[src/rtl/fft_r22sdf_ctrl.sv]
// Frame sequencer for an R2^2 SDF FFT pipeline: input framing, datapath reset, output tagging.
// Define FFT_R22SDF_CTRL_BITREV_EN to report idx_o as the bit-reversed (natural-order) bin number.
module fft_r22sdf_ctrl #(
  parameter int unsigned FFT_N     = 1024,
  parameter int unsigned FFT_NLOG2 = 10,
  parameter int unsigned PIPE_LAT  = 1033,
  parameter int unsigned PEND_W    = 4
) (
  input  logic                 clk_i,
  input  logic                 rst_n,
  input  logic                 start_i,
  input  logic                 valid_i,
  output logic                 ready_o,
  output logic                 dp_rst_n_o,
  output logic [FFT_NLOG2-1:0] cnt_o,
  output logic                 valid_o,
  output logic                 sof_o,
  output logic                 eof_o,
  output logic [FFT_NLOG2-1:0] idx_o,
  output logic                 busy_o,
  output logic                 err_o
);

  localparam int unsigned          LAT_W    = $clog2(PIPE_LAT);
  localparam logic [FFT_NLOG2-1:0] CNT_LAST = FFT_NLOG2'(FFT_N - 1);
  localparam logic [FFT_NLOG2-1:0] C_ONE    = FFT_NLOG2'(1);
  localparam logic [PEND_W-1:0]    P_ONE    = PEND_W'(1);
  localparam logic [LAT_W-1:0]     LAT_LOAD = LAT_W'(PIPE_LAT - 2);

  typedef enum logic [2:0] {S_IDLE, S_DPRST, S_RUN, S_DRAIN, S_ERR} state_t;

  state_t               r_state;
  logic                 r_ready;
  logic                 r_dp_rst_n;
  logic [FFT_NLOG2-1:0] r_cnt;
  logic                 r_first;
  logic                 r_busy;
  logic                 r_err;
  logic [PEND_W-1:0]    r_pend;
  logic [LAT_W-1:0]     r_lat;
  logic                 r_lat_run;
  logic                 r_oval;
  logic [FFT_NLOG2-1:0] r_ocnt;
  logic                 r_sof;
  logic                 r_eof;
  logic [FFT_NLOG2-1:0] r_idx;

  logic                 w_accept;
  logic                 w_last_in;
  logic                 w_lat_hit;
  logic                 w_out_stop;
  logic [PEND_W-1:0]    w_pend_n;
  logic                 w_oval_n;
  logic [FFT_NLOG2-1:0] w_ocnt_n;
  logic [FFT_NLOG2-1:0] w_idx_n;

`ifdef FFT_R22SDF_CTRL_BITREV_EN
  function automatic logic [FFT_NLOG2-1:0] f_bitrev(input logic [FFT_NLOG2-1:0] v);
    logic [FFT_NLOG2-1:0] r;
    r = '0;
    for (int unsigned b = 0; b < FFT_NLOG2; b++) r[b] = v[FFT_NLOG2-1-b];
    return r;
  endfunction
  assign w_idx_n = f_bitrev(w_ocnt_n);
`else
  assign w_idx_n = w_ocnt_n;
`endif

  assign w_accept   = (r_state == S_RUN) && valid_i;
  assign w_last_in  = w_accept && (r_cnt == CNT_LAST);
  assign w_lat_hit  = r_lat_run && (r_lat == '0);
  // Output stops only once the input side has finished and the last pending frame leaves.
  assign w_out_stop = r_eof && (r_state == S_DRAIN) && (r_pend == P_ONE);

  always_comb begin
    w_pend_n = r_pend;
    if (w_last_in && !r_eof)      w_pend_n = r_pend + P_ONE;
    else if (!w_last_in && r_eof) w_pend_n = r_pend - P_ONE;
    w_oval_n = (r_oval && !w_out_stop) || w_lat_hit;
    w_ocnt_n = '0;
    if (w_oval_n && r_oval) w_ocnt_n = r_ocnt + C_ONE;
  end

  always_ff @(posedge clk_i) begin
    if (!rst_n) begin
      r_state    <= S_IDLE;
      r_ready    <= 1'b0;
      r_dp_rst_n <= 1'b0;
      r_cnt      <= '0;
      r_first    <= 1'b0;
      r_busy     <= 1'b0;
      r_err      <= 1'b0;
      r_pend     <= '0;
      r_lat      <= '0;
      r_lat_run  <= 1'b0;
      r_oval     <= 1'b0;
      r_ocnt     <= '0;
      r_sof      <= 1'b0;
      r_eof      <= 1'b0;
      r_idx      <= '0;
    end else begin
      r_pend <= w_pend_n;
      r_oval <= w_oval_n;
      r_ocnt <= w_ocnt_n;
      r_sof  <= w_oval_n && (w_ocnt_n == '0);
      r_eof  <= w_oval_n && (w_ocnt_n == CNT_LAST);
      r_idx  <= w_idx_n;
      if (r_lat_run) begin
        if (r_lat == '0) r_lat_run <= 1'b0;
        else             r_lat     <= r_lat - 1'b1;
      end

      case (r_state)
        S_IDLE: begin
          if (start_i) begin
            r_state <= S_DPRST;
            r_busy  <= 1'b1;
            r_err   <= 1'b0;
            r_cnt   <= '0;
            r_first <= 1'b1;
          end
        end
        S_DPRST: begin
          r_state    <= S_RUN;
          r_ready    <= 1'b1;
          r_dp_rst_n <= 1'b1;
        end
        S_RUN: begin
          if (!valid_i) begin
            r_state    <= S_ERR;
            r_ready    <= 1'b0;
            r_dp_rst_n <= 1'b0;
            r_err      <= 1'b1;
            r_cnt      <= '0;
            r_first    <= 1'b0;
            r_pend     <= '0;
            r_lat      <= '0;
            r_lat_run  <= 1'b0;
            r_oval     <= 1'b0;
            r_ocnt     <= '0;
            r_sof      <= 1'b0;
            r_eof      <= 1'b0;
            r_idx      <= '0;
          end else begin
            r_cnt <= r_cnt + C_ONE;
            if (r_first) begin
              r_first   <= 1'b0;
              r_lat     <= LAT_LOAD;
              r_lat_run <= 1'b1;
            end
            if ((r_cnt == CNT_LAST) && !start_i) begin
              r_state <= S_DRAIN;
              r_ready <= 1'b0;
            end
          end
        end
        S_DRAIN: begin
          if (w_out_stop) begin
            r_state    <= S_IDLE;
            r_busy     <= 1'b0;
            r_dp_rst_n <= 1'b0;
          end
        end
        S_ERR: begin
          r_state <= S_IDLE;
          r_busy  <= 1'b0;
        end
        default: begin
          r_state <= S_IDLE;
          r_busy  <= 1'b0;
        end
      endcase
    end
  end

  always_ff @(posedge clk_i) begin
    if (rst_n && w_last_in && !r_eof) assert (r_pend != '1);
  end

  assign ready_o    = r_ready;
  assign dp_rst_n_o = r_dp_rst_n;
  assign cnt_o      = r_cnt;
  assign valid_o    = r_oval;
  assign sof_o      = r_sof;
  assign eof_o      = r_eof;
  assign idx_o      = r_idx;
  assign busy_o     = r_busy;
  assign err_o      = r_err;

endmodule
[config.mk]
export PLATFORM = asap7
export DESIGN_NAME = fft_r22sdf_ctrl
export DESIGN_NICKNAME = d
export VERILOG_FILES = /design/src/rtl/fft_r22sdf_ctrl.sv
export SDC_FILE = /design/constraint.sdc
export NUM_CORES = 1
export LEC_CHECK = 0
export BUFFER_PORTS_ARGS = -buffer_cell BUFx2_ASAP7_75t_R
export CELL_PAD_IN_SITES_DETAIL_PLACEMENT = 1
export CELL_PAD_IN_SITES_GLOBAL_PLACEMENT = 1
export CORE_MARGIN = 0.75
export CORE_UTILIZATION = 42
export CORNER = TC
export DETAILED_ROUTE_END_ITERATION = 16
export GPL_ROUTABILITY_DRIVEN = 0
export PLACE_DENSITY_LB_ADDON = 0.1
export RECOVER_POWER = 50
export SYNTH_ARGS = -nofsm -noshare
export SYNTH_HDL_FRONTEND = slang
export SYNTH_SLANG_ARGS = --single-unit
[constraint.sdc]
# times in ps, capacitances in fF
create_clock -name clk_i -period 250 [get_ports clk_i]
set_input_delay 75 -clock clk_i [delete_from_list [all_inputs] [get_ports clk_i]]
set_output_delay 75 -clock clk_i [all_outputs]
set_load 5 [all_outputs]
[asap7_excerpts/config.mk]
# Some lines of asap7/config.mk
# A value set with ?= is a default, which the design's own settings replace.
export DONT_USE_CELLS          = *x1p*_ASAP7* *xp*_ASAP7*
export DONT_USE_CELLS          += SDF* ICG*
export IO_PLACER_H             ?= M4
export IO_PLACER_V             ?= M5
export MIN_ROUTING_LAYER       ?= M2
export MIN_CLK_ROUTING_LAYER   ?= M4
export MAX_ROUTING_LAYER       ?= M7
[asap7_excerpts/tech.lef]
# Some lines of asap7/lef/asap7_tech_1x_201209.lef
LAYER M2
  TYPE ROUTING ;
  DIRECTION HORIZONTAL ;
  WIDTH 0.018 ;
  PITCH 0.045 0.036 ;
END M2
LAYER M3
  TYPE ROUTING ;
  DIRECTION VERTICAL ;
  PITCH 0.036 ;
  WIDTH 0.018 ;
END M3
LAYER M4
  TYPE ROUTING ;
  DIRECTION HORIZONTAL ;
  PITCH 0.048 ;
  WIDTH 0.024 ;
END M4
LAYER M5
  TYPE ROUTING ;
  DIRECTION VERTICAL ;
  PITCH 0.048 ;
  WIDTH 0.024 ;
END M5
LAYER M6
  TYPE ROUTING ;
  DIRECTION HORIZONTAL ;
  PITCH 0.064 ;
  WIDTH 0.032 ;
END M6
LAYER M7
  TYPE ROUTING ;
  DIRECTION VERTICAL ;
  PITCH 0.064 ;
  WIDTH 0.032 ;
  TYPE ROUTING ;
  DIRECTION VERTICAL ;
END M7
# Some lines of asap7/lef/asap7sc7p5t_28_R_1x_220121a.lef
SITE asap7sc7p5t
  CLASS CORE ;
  SIZE 0.054 BY 0.270 ;
END asap7sc7p5t
[asap7_excerpts/setRC.tcl]
# Some lines of asap7/setRC.tcl
# kohm/um and fF/um, for estimates until the routed wires are extracted.
set_layer_rc -layer M2 -resistance 4.62311E-02 -capacitance 1.84542E-01
set_layer_rc -layer M3 -resistance 3.63251E-02 -capacitance 1.53955E-01
set_layer_rc -layer M4 -resistance 2.03083E-02 -capacitance 1.89434E-01
set_layer_rc -layer M5 -resistance 1.93005E-02 -capacitance 1.71593E-01
set_layer_rc -layer M6 -resistance 1.18619E-02 -capacitance 1.76146E-01
set_layer_rc -layer M7 -resistance 1.25311E-02 -capacitance 1.47030E-01
set_wire_rc -signal -resistance 3.23151E-02 -capacitance 1.73323E-01
set_wire_rc -clock -resistance 5.13971E-02 -capacitance 1.44549E-01
[asap7_excerpts/cells.lib]
/* Parts of the Liberty data used for synthesis and timing (excerpt, values as in the source). It
   holds, for a selection of cell families, the type with the most instances after synthesis of the
   first run. It also covers part of the worst setup path after layout of the first run. Delay
   tables are given for some arcs of that path. Where several tables fit an arc's edges, the slowest
   sets its delay; tables that set no delay on this path are left out. The other tables are samples,
   cut to their first index points. Units and nominal conditions, the same in each file, are given
   once. Everything else is left out. */
/* asap7/lib/NLDM/asap7sc7p5t_AO_RVT_TT_nldm_211120.lib.gz */
library (asap7sc7p5t_AO_RVT_TT_nldm_211120) {
  delay_model : table_lookup;
  capacitive_load_unit (1,ff);
  leakage_power_unit : "1pW";
  time_unit : "1ps";
  voltage_unit : "1V";
  input_threshold_pct_fall : 50;
  input_threshold_pct_rise : 50;
  nom_temperature : 25;
  nom_voltage : 0.7;
  output_threshold_pct_fall : 50;
  output_threshold_pct_rise : 50;
  slew_lower_threshold_pct_fall : 10;
  slew_lower_threshold_pct_rise : 10;
  slew_upper_threshold_pct_fall : 90;
  slew_upper_threshold_pct_rise : 90;
  operating_conditions (PVT_0P7V_25C) {
    process : 1;
    temperature : 25;
    voltage : 0.7;
  }
  lu_table_template (delay_template_7x7_x1) {
    variable_1 : input_net_transition;
    variable_2 : total_output_net_capacitance;
  }
  cell (AO221x1_ASAP7_75t_R) {
    area : 0.1458;
    pin (Y) {
      direction : output;
      function : "(A1 * A2) + (B1 * B2) + (C)";
      max_capacitance : 46.08;
      timing () {
        related_pin : "A1";
        timing_sense : positive_unate;
        timing_type : combinational;
        when : "(A2 * B1 * !B2 * !C)";
        cell_fall (delay_template_7x7_x1) {
          index_1 ("5, 10, 20, 40, 80, 160, 320");
          index_2 ("0.72, 1.44, 2.88, 5.76, 11.52, 23.04, 46.08");
          values ( \
            "28.8055, 32.371, 38.2994, 48.591, 67.7152, 105.177, 179.87", \
            "30.0075, 33.5783, 39.5075, 49.7775, 68.9144, 106.39, 181.078", \
            "32.0671, 35.6536, 41.5756, 51.8705, 70.9952, 108.471, 183.159", \
            "35.7543, 39.3715, 45.3258, 55.6424, 74.7421, 112.226, 186.917", \
            "41.1159, 44.8649, 51.0079, 61.377, 80.6674, 118.129, 192.805", \
            "48.7278, 52.7553, 59.2069, 69.981, 89.4735, 127.1, 201.882", \
            "58.8675, 63.3675, 70.3724, 81.7132, 101.499, 139.191, 214.034" \
          );
        }
      }
    }
    pin (A1) {
      direction : input;
      capacitance : 0.47191;
    }
    pin (A2) {
      direction : input;
      capacitance : 0.437606;
    }
    pin (B1) {
      direction : input;
      capacitance : 0.517836;
    }
    pin (B2) {
      direction : input;
      capacitance : 0.484954;
    }
    pin (C) {
      direction : input;
      capacitance : 0.481658;
    }
  }
}
/* asap7/lib/NLDM/asap7sc7p5t_INVBUF_RVT_TT_nldm_220122.lib.gz */
library (asap7sc7p5t_INVBUF_RVT_TT_nldm_211120) {
  power_lut_template (power_template_7x7_x1) {
    variable_1 : input_transition_time;
    variable_2 : total_output_net_capacitance;
  }
  cell (INVx1_ASAP7_75t_R) {
    area : 0.04374;
    leakage_power () {
      value : 51.1588;
    }
    pin (Y) {
      direction : output;
      function : "!A";
      max_capacitance : 46.08;
      internal_power () {
        related_pin : "A";
        rise_power (power_template_7x7_x1) {
          index_1 ("5, 10, 20");
          index_2 ("0.72, 1.44");
          values ( \
            "0.121576, 0.124757", \
            "0.116237, 0.119238", \
            "0.114365, 0.116262" \
          );
        }
      }
    }
    pin (A) {
      direction : input;
      capacitance : 0.619928;
    }
  }
}
/* asap7/lib/NLDM/asap7sc7p5t_SEQ_RVT_TT_nldm_220123.lib */
library (asap7sc7p5t_SEQ_RVT_TT_nldm_220123) {
  lu_table_template (delay_template_7x7) {
    variable_1 : input_net_transition;
    variable_2 : total_output_net_capacitance;
  }
  power_lut_template (passive_power_template_7x1) {
    variable_1 : input_transition_time;
  }
  cell (DFFHQNx1_ASAP7_75t_R) {
    area : 0.2916;
    leakage_power () {
      value : 229.737;
    }
    pin (QN) {
      direction : output;
      function : "IQN";
      max_capacitance : 46.08;
      timing () {
        related_pin : "CLK";
        timing_sense : non_unate;
        timing_type : rising_edge;
        cell_fall (delay_template_7x7) {
          index_1 ("5, 10, 20, 40, 80, 160, 320");
          index_2 ("0.72, 1.44, 2.88, 5.76, 11.52, 23.04, 46.08");
          values ( \
            "45.3965, 50.6291, 58.9449, 71.3712, 92.0028, 130.155, 205.035", \
            "47.1353, 52.3665, 60.6831, 73.1098, 93.7363, 131.906, 206.78", \
            "50.4067, 55.6394, 63.9543, 76.3841, 97.0178, 135.181, 210.049", \
            "56.0443, 61.2689, 69.5821, 82.014, 102.663, 140.816, 215.688", \
            "63.7522, 69.0054, 77.3232, 89.7627, 110.403, 148.556, 223.446", \
            "74.2208, 79.4393, 87.7537, 100.194, 120.85, 159.017, 233.905", \
            "88.24, 93.4425, 101.744, 114.199, 134.848, 173.039, 247.907" \
          );
        }
      }
    }
    pin (CLK) {
      direction : input;
      capacitance : 0.474736;
      internal_power () {
        when : "(!D * !QN)";
        fall_power (passive_power_template_7x1) {
          index_1 ("5, 10");
          values ( \
            "0.573837, 0.570405" \
          );
        }
      }
    }
    pin (D) {
      direction : input;
      capacitance : 0.558822;
    }
    ff (IQN,IQNN) {
      clocked_on : "CLK";
      next_state : "!D";
    }
  }
}
/* asap7/lib/NLDM/asap7sc7p5t_SIMPLE_RVT_TT_nldm_211120.lib.gz */
library (asap7sc7p5t_SIMPLE_RVT_TT_nldm_211120) {
  lu_table_template (delay_template_7x7_x1) {
    variable_1 : input_net_transition;
    variable_2 : total_output_net_capacitance;
  }
  cell (AND3x1_ASAP7_75t_R) {
    area : 0.08748;
    leakage_power () {
      value : 100.76;
    }
    pin (Y) {
      direction : output;
      function : "(A * B * C)";
      max_capacitance : 46.08;
    }
    pin (A) {
      direction : input;
      capacitance : 0.589755;
    }
    pin (B) {
      direction : input;
      capacitance : 0.553015;
    }
    pin (C) {
      direction : input;
      capacitance : 0.55229;
    }
  }
  cell (NAND2x1_ASAP7_75t_R) {
    area : 0.08748;
    leakage_power () {
      value : 91.2355;
    }
    pin (Y) {
      direction : output;
      function : "(!A) + (!B)";
      max_capacitance : 46.08;
    }
    pin (A) {
      direction : input;
      capacitance : 0.990183;
    }
    pin (B) {
      direction : input;
      capacitance : 0.990331;
    }
  }
  cell (OR3x1_ASAP7_75t_R) {
    area : 0.08748;
    leakage_power () {
      value : 98.7865;
    }
    pin (Y) {
      direction : output;
      function : "(A) + (B) + (C)";
      max_capacitance : 46.08;
      timing () {
        related_pin : "C";
        timing_sense : positive_unate;
        timing_type : combinational;
        cell_fall (delay_template_7x7_x1) {
          index_1 ("5, 10, 20, 40, 80, 160, 320");
          index_2 ("0.72, 1.44, 2.88, 5.76, 11.52, 23.04, 46.08");
          values ( \
            "27.9606, 31.5357, 37.4773, 47.77, 66.8839, 104.335, 178.991", \
            "29.074, 32.6708, 38.621, 48.8835, 68.0187, 105.477, 180.134", \
            "31.1625, 34.7543, 40.6799, 50.9759, 70.111, 107.56, 182.219", \
            "34.8504, 38.4776, 44.4442, 54.7112, 73.8859, 111.315, 185.969", \
            "40.131, 43.9123, 50.0861, 60.5315, 79.814, 117.305, 191.944", \
            "47.9471, 51.9898, 58.5046, 69.3361, 88.8213, 126.511, 201.259", \
            "60.1479, 64.6324, 71.6151, 82.9485, 102.859, 140.383, 215.225" \
          );
        }
      }
    }
    pin (A) {
      direction : input;
      capacitance : 0.591509;
    }
    pin (B) {
      direction : input;
      capacitance : 0.553062;
    }
    pin (C) {
      direction : input;
      capacitance : 0.553348;
    }
  }
}
Cells and area after synthesis of the first run, for the excerpt's cell types
instances and area
  cell type                      count  area (µm²)
  DFFHQNx1                       47     13.705
  INVx1                          45     1.968
  AND3x1                         21     1.837
  OR3x1                          16     1.400
  NAND2x1                        15     1.312
  AO221x1                        1      0.146
  types not in the excerpt (27)  135    15.222
  total                          280    35.590

Worst setup path after layout of the first run, arc by arc
Extracted parasitics: loads include the wires, and delays are computed at the effective capacitance, not at the whole load.

start of the path
  kind = register to register
  clock arrival at the launching flip-flop = 55.2 ps

arc by arc
  cell type  timing arc  edge in and out  input wire delay (ps)  input slew (ps)  fanout  load (fF)  cell delay (ps)
  DFFHQNx1   CLK -> QN   rise -> fall     0.0                    40.5             2       1.43       61.3
  OR5x1      E -> Y      fall -> fall     0.1                    24.8             5       4.34       66.7
  OR3x1      C -> Y      fall -> fall     0.3                    43.4             3       2.91       44.9
  AO221x1    A1 -> Y     fall -> fall     0.2                    27.4             1       1.06       35.1
  OAI21x1    A2 -> Y     fall -> rise     0.1                    14.4             1       0.61       12.3
  AND4x2     D -> Y      rise -> rise     0.0                    15.5             1       0.60       34.9

end of the path
  data arrival time = 311.3 ps
  data required time = 297.8 ps
  setup slack = -13.5 ps

==> flow_summary.yaml, run 1 <==
status:
  outcome: "complete, but fails checks"
  failed_checks: "setup timing"
synth:
  ys_seq_elements: 47
  synth_cell_type_count: 33
  syn_area_um2: 35.6
  seq_area_frac_synth_pct: 38.5
  ys_warn_count: 1
  synthesis.nets: 284
  avgSynthCellArea_um2: 0.127
  syn_inst: 280
layout:
  antenna_cells: 0
  final_cells: 482
  area_delta_synth_final_pct: 44.8
  nets: 419
  final_layout_size_suffix_gt1_share_pct: 53.8
  post-route-cell-area_um2: 51.5
  final_common_cell: "BUFx3"
  mostFrequentLayoutCells: "100 x BUFx3, 47 x DFFHQNx1, 26 x INVx1"
drt:
  drc_errors: 0
  wl_um: 791
  ant_nets: 0
  drtIter0Drc: 91
  wl_per_cell_um: 1.64
  viasPerCell: 6.08
  firstDrtPassIters: 2
  routed-via-count: 2931
global_route:
  grt.overflow.total: 0
  grt_pass1_wl_mm: 1.30
  grt_max_degree: 14
  grt_usage_pct: 8.88
  grt_pass1_vias: 2874
clock_network:
  clockBufferDepth: 2
  cts_tree: "done"
  cts_buffers: 5
  cts_sinks: 47
  htree_levels: 2
  hold_buffers: 0
  clk_pin_slew_worst_paths_ps: 41
  clk_latency_ps: 57
  root_buffer: "BUFx2"
placement:
  dpl_cell_area_um2: 45.8
  dpl.hpwl_um: 592
  dp.cells: 437
  port_buffers: 30
flow_run:
  maxCapViolations: 0
critical_path:
  cp-end-kind: "flip-flop"
  cp_slowest_stage_delay_ps: 67
  critical_path_buf_inv_count: 0
  cp.required_ps: 298
  path_class: "reg -> reg"
  crit_fanout: 5
  cp_data_arrival_time_ps: 311
  critPathSlowestCell: "OR5x1"
  cp_top_family: "simple AND/OR/NAND/NOR gates"
  timing.critical_path.cells: "OR5x1 > OR3x1 > AO221x1 > OAI21x1 > AND4x2"
  start_kind: "flip-flop"
die:
  io_pins: 31
  start_util_pct: 43.5
  die-width_um: 10.7
  fp-row-count: 33
  die_h_um: 10.7
  coreArea_um2: 81.8
  dieArea_um2: 115
power_and_ir_drop:
  powerDensity_nw_per_um2: 8020
  seq_power_share_pct: 56.1
  peakVddDrop_uv: 2680
  switching_share_pct: 26.5
  intPower_uw: 304
  power_leakage_nw: 64.8
  p_comb_share_pct: 17.5
  p_switching_uw: 109
  clockPowerShare_pct: 26.5
timing:
  hold_viol: 0
  timing.final.crit_share_pct: 105
  min_period_ps: 264
  max_slew_margin_pct: 83.9
  fin_ws_ps: -13.5
  max_freq_ghz: 3.79
  rsz0062_at_grt: "yes"
  slew_violations: 0
  fin_skew_ps: 5.75
  setup_viol: 8
  worst_slew_pin_slew_ps: 51.6
hold_path:
  hp-class: "in -> reg"
==> registers in the layout, summed over array words and instances (netlist names) <==
register / flops
r_first: 1
r_lat: 11
err_o: 1
idx_o: 10
busy_o: 1
sof_o: 1
dp_rst_n_o: 1
valid_o: 1
ready_o: 1
r_state: 3
cnt_o: 10
r_pend: 4
r_lat_run: 1
eof_o: 1
==> per-stage QoR <==
| step | setup TNS (ps) | utilization, % | power (mW) | hold slack [ps] | setup WS (ps) |
|---|---|---|---|---|---|
| final | -35.1 | 63.0 | 0.413 | 52.0 | -13.5 |
| after global routing | -154 | 63.0 | 0.424 | 51.9 | -20.3 |
| after CTS | -33.9 | 60.4 | 0.413 | 51.9 | -12.5 |
| after detailed placement | -120 | 55.9 | 0.308 | 68.7 | -14.4 |
| after global placement | -66.2 | 55.9 | 0.308 | 66.2 | -10.7 |
| after floorplan | -98.2 | - | 0.286 | 64.1 | -32.6 |
==> tightest hold or removal path, delay by kind of cell <==
family | cells | cell delay [ps]
simple gates | 1 | 18
compound gates | 1 | 12
buf+inv | 1 | 21
==> path summary, 6_finish.rpt <==
check / startpoint / endpoint / slack [ps] / cells past startpoint
setup / recovery: idx_o[4]$_SDFF_PN0_ / sof_o$_SDFF_PN0_ / -14 / 5
hold / removal: rst_n / valid_o$_SDFF_PN0_ / 52 / 3
setup reg to reg: idx_o[4]$_SDFF_PN0_ / sof_o$_SDFF_PN0_ / -14 / 5
hold reg to reg: r_pend[1]$_SDFF_PN0_ / r_pend[1]$_SDFF_PN0_ / 66 / 2
==> cells in the mapped netlist, drive strengths merged <==
cell,instances,area [um^2]
NAND2,16,1.46
OA21,13,1.33
XNOR2,11,1.81
OR2,6,0.525
NOR2,9,0.787
OR4,10,1.02
AND3,23,2.14
AO21,14,1.22
DFFHQN,47,13.7
AO31,1,0.233
AND5,4,0.642
OR5,6,0.700
AND4,11,1.14
OAI21,11,1.28
AO221,1,0.146
BUF,7,0.671
OA31,1,0.219
OR3,16,1.40
AOI211,1,0.175
AOI21,5,0.583
XOR2,3,0.481
INV,45,1.97
AO211,1,0.233
OA211,5,0.583
AND2,13,1.14
==> repair_timing <==
action,in CTS,in global routing
gates resized for setup,40,39
endpoints found under the hold margin,0,0
pin swaps,10,9
endpoints found under the setup margin,34,37
cloned,0,0
setup buffers,23,14
==> power by group through the flow <==
stage | clock, mW | combinational, mW | sequential [mW]
finish | 0.109 | 0.0722 | 0.232
global placement | 0 | 0.0654 | 0.242
global route | 0.116 | 0.0756 | 0.232
CTS | 0.111 | 0.0711 | 0.232
floorplan | 0 | 0.0440 | 0.242
detailed placement | 0 | 0.0659 | 0.242
==> area by class of cell <==
type | count | area (um^2)
fill | 637 | 30.3
inverter | 45 | 2.32
tap | 66 | 1.92
clock buffer | 8 | 0.671
sequential | 47 | 13.7
multi-input combinational | 181 | 20.1
timing repair buffer | 135 | 12.8
==> per-layer routing <==
metal	track usage, %	wire (um)	vias to the layer above
M7	0	0	-
M4	2.02	43	22
M2	19.5	314	1591
M1	-	-	1227
M6	0	0	0
M5	1.99	15	0
M3	19.3	417	91
==> cell families after synthesis <==
kind of cell	synth area share [%]
compound gates	16.9
buf+inv	7.41
flops	38.5
simple gates	30.8
xor+xnor	6.43
No activity file was read; power rests on OpenSTA's default activity.
==> run 2: changes to the inputs <==
--- a/config.mk
+++ b/config.mk
@@ -15,6 +15,7 @@
 export GPL_ROUTABILITY_DRIVEN = 0
 export PLACE_DENSITY_LB_ADDON = 0.1
 export RECOVER_POWER = 50
+export SETUP_SLACK_MARGIN = 2.0
 export SYNTH_ARGS = -nofsm -noshare
 export SYNTH_HDL_FRONTEND = slang
 export SYNTH_SLANG_ARGS = --single-unit
==> flow_summary.yaml, run 2 (synthesis gave the netlist of run 1 again) <==
layout:
  area_delta_synth_final_pct: 47.8
  final_layout_size_suffix_gt1_share_pct: 55.2
  final_common_cell: "BUFx3"
  antenna_cells: 0
  top_register: "r_lat"
  post-route-cell-area_um2: 52.6
  mostFrequentLayoutCells: "103 x BUFx3, 47 x DFFHQNx1, 26 x BUFx6f"
  nets: 426
  num-fill-cells: 649
  largest_reg_flops: 11
die:
  die-width_um: 10.7
  start_util_pct: 43.5
  io_pins: 31
  coreArea_um2: 81.8
  fp-row-count: 33
  die_h_um: 10.7
  dieArea_um2: 115
critical_path:
  cp_data_arrival_time_ps: 313
  timing.critical_path.cells: "OR5x1 > OR3x1 > AO221x1 > OAI21x1 > AND4x2"
  crit_fanout: 5
  start_kind: "flip-flop"
  cp.required_ps: 298
  cp_slowest_stage_delay_ps: 67
  cp-end-kind: "flip-flop"
  path_class: "reg -> reg"
  critPathSlowestCell: "OR5x1"
power_and_ir_drop:
  intPower_uw: 311
  clockPowerShare_pct: 27.2
  seq_power_share_pct: 55.0
  p_switching_uw: 110
  peakVddDrop_uv: 2470
  p_comb_share_pct: 17.8
  power_leakage_nw: 67.5
  switching_share_pct: 26.1
  powerDensity_nw_per_um2: 8000
timing:
  rsz0062_at_grt: "yes"
  timing.final.crit_share_pct: 106
  hold_viol: 0
  fin_ws_ps: -15.0
  slew_violations: 0
  fin_skew_ps: 5.64
  worst_slew_pin_slew_ps: 58.9
  min_period_ps: 265
  max_freq_ghz: 3.77
  setup_viol: 11
  max_slew_margin_pct: 81.6
drt:
  drtIter0Drc: 55
  wl_m2_um: 332
  m3_length_um: 435
  drc_errors: 0
  ant_nets: 0
  m4_length_um: 45
  viasPerCell: 6.12
  wl_um: 829
  firstDrtPassIters: 2
  routed-via-count: 2988
  wl_per_cell_um: 1.70
clock_network:
  cts_buffers: 5
  cts_sinks: 47
  clk_latency_ps: 56
  hold_buffers: 0
  cts_tree: "done"
  clockBufferDepth: 2
  clk_pin_slew_worst_paths_ps: 42
  root_buffer: "BUFx2"
  htree_levels: 2
global_route:
  grt.overflow.total: 0
  grt_usage_pct: 9.03
  grt_pass1_vias: 2880
  grt_pass1_wl_mm: 1.31
  grt_max_degree: 14
status:
  outcome: "complete, but fails checks"
  failed_checks: "setup timing"
placement:
  pre_cts_slack_ps: -14.5
  port_buffers: 30
  dpl_cell_area_um2: 45.9
  dpl.hpwl_um: 594
flow_run:
  maxCapViolations: 0
hold_path:
  hp-class: "in -> reg"
==> run 2: changes by cell type in the layout (fill, tap and decap cells not counted) <==
cell     change
BUFx10       +1
BUFx3        +3
BUFx4f       -2
NOR2x1       -1
NAND2x1      -1
INVx1        -1
BUFx2        -2
NOR2x2       +1
BUFx6f       +6
NAND2x2      +1
INVx2        +1
==> run 2: worst max-delay path, delay by kind of cell, from the launching register on <==
family / cells / cell delay, ps
DFF: 1 / 61
and+or+nand+nor: 3 / 148
AOI/OAI and AO/OA: 2 / 48
==> run 2: metal layers <==
metal	share of wire (%)	vias to the layer above	GRT usage, %
M1	-	1242	-
M2	40	1612	19.8
M3	52	115	19.7
M4	5.4	19	1.88
M5	1.9	0	2.07
M6	0	0	0
M7	0	-	0
==> run 2: final timing paths <==
path / startpoint / to / slack, ps / depth (start not counted)
worst min-delay path: rst_n / r_pend[2]$_SDFF_PN0_ / 57 / 3
worst max-delay path: idx_o[4]$_SDFF_PN0_ / sof_o$_SDFF_PN0_ / -15 / 5
worst max register to register: idx_o[4]$_SDFF_PN0_ / sof_o$_SDFF_PN0_ / -15 / 5
worst min register to register: valid_o$_SDFF_PN0_ / valid_o$_SDFF_PN0_ / 68 / 3
==> run 2: power by group through the flow <==
stage | sequential (mW) | combinational (mW) | clock [mW]
after floorplan | 0.242 | 0.0440 | 0
after global placement | 0.242 | 0.0662 | 0
after detailed placement | 0.242 | 0.0667 | 0
after CTS | 0.232 | 0.0708 | 0.116
after global routing | 0.232 | 0.0781 | 0.123
final | 0.232 | 0.0749 | 0.114
==> run 2: layout make-up <==
cell class | count | area, um^2 | area share, %
Multi-Input combinational cell | 181 | 20.2 | 38.4
Inverter | 45 | 2.33 | 4.43
Sequential cell | 47 | 13.7 | 26.0
Clock buffer | 7 | 0.685 | 1.30
Tap cell | 66 | 1.92 | 3.66
Timing Repair Buffer | 142 | 13.7 | 26.1
==> run 2: metrics by stage <==
step           instances  hold slack [ps]  TNS [ps]  util [%]  power, mW
2_1_floorplan        280             64.1     -98.2         -      0.286
4_1_cts              474             56.1     -27.7      61.3      0.418
3_3_place_gp         438             68.4     -61.3      56.1      0.309
6_report             488             57.4     -43.8      64.3      0.421
3_5_place_dp         438             70.5      -104      56.1      0.309
5_1_grt              488             53.8      -170      64.3      0.433
==> run 2: what timing repair did <==
item                                   CTS  global route
resized for setup                       43            47
pin swaps                               20            20
setup buffers                           29            15
endpoints found under the hold margin    0             0
setup endpoints to repair               36            47
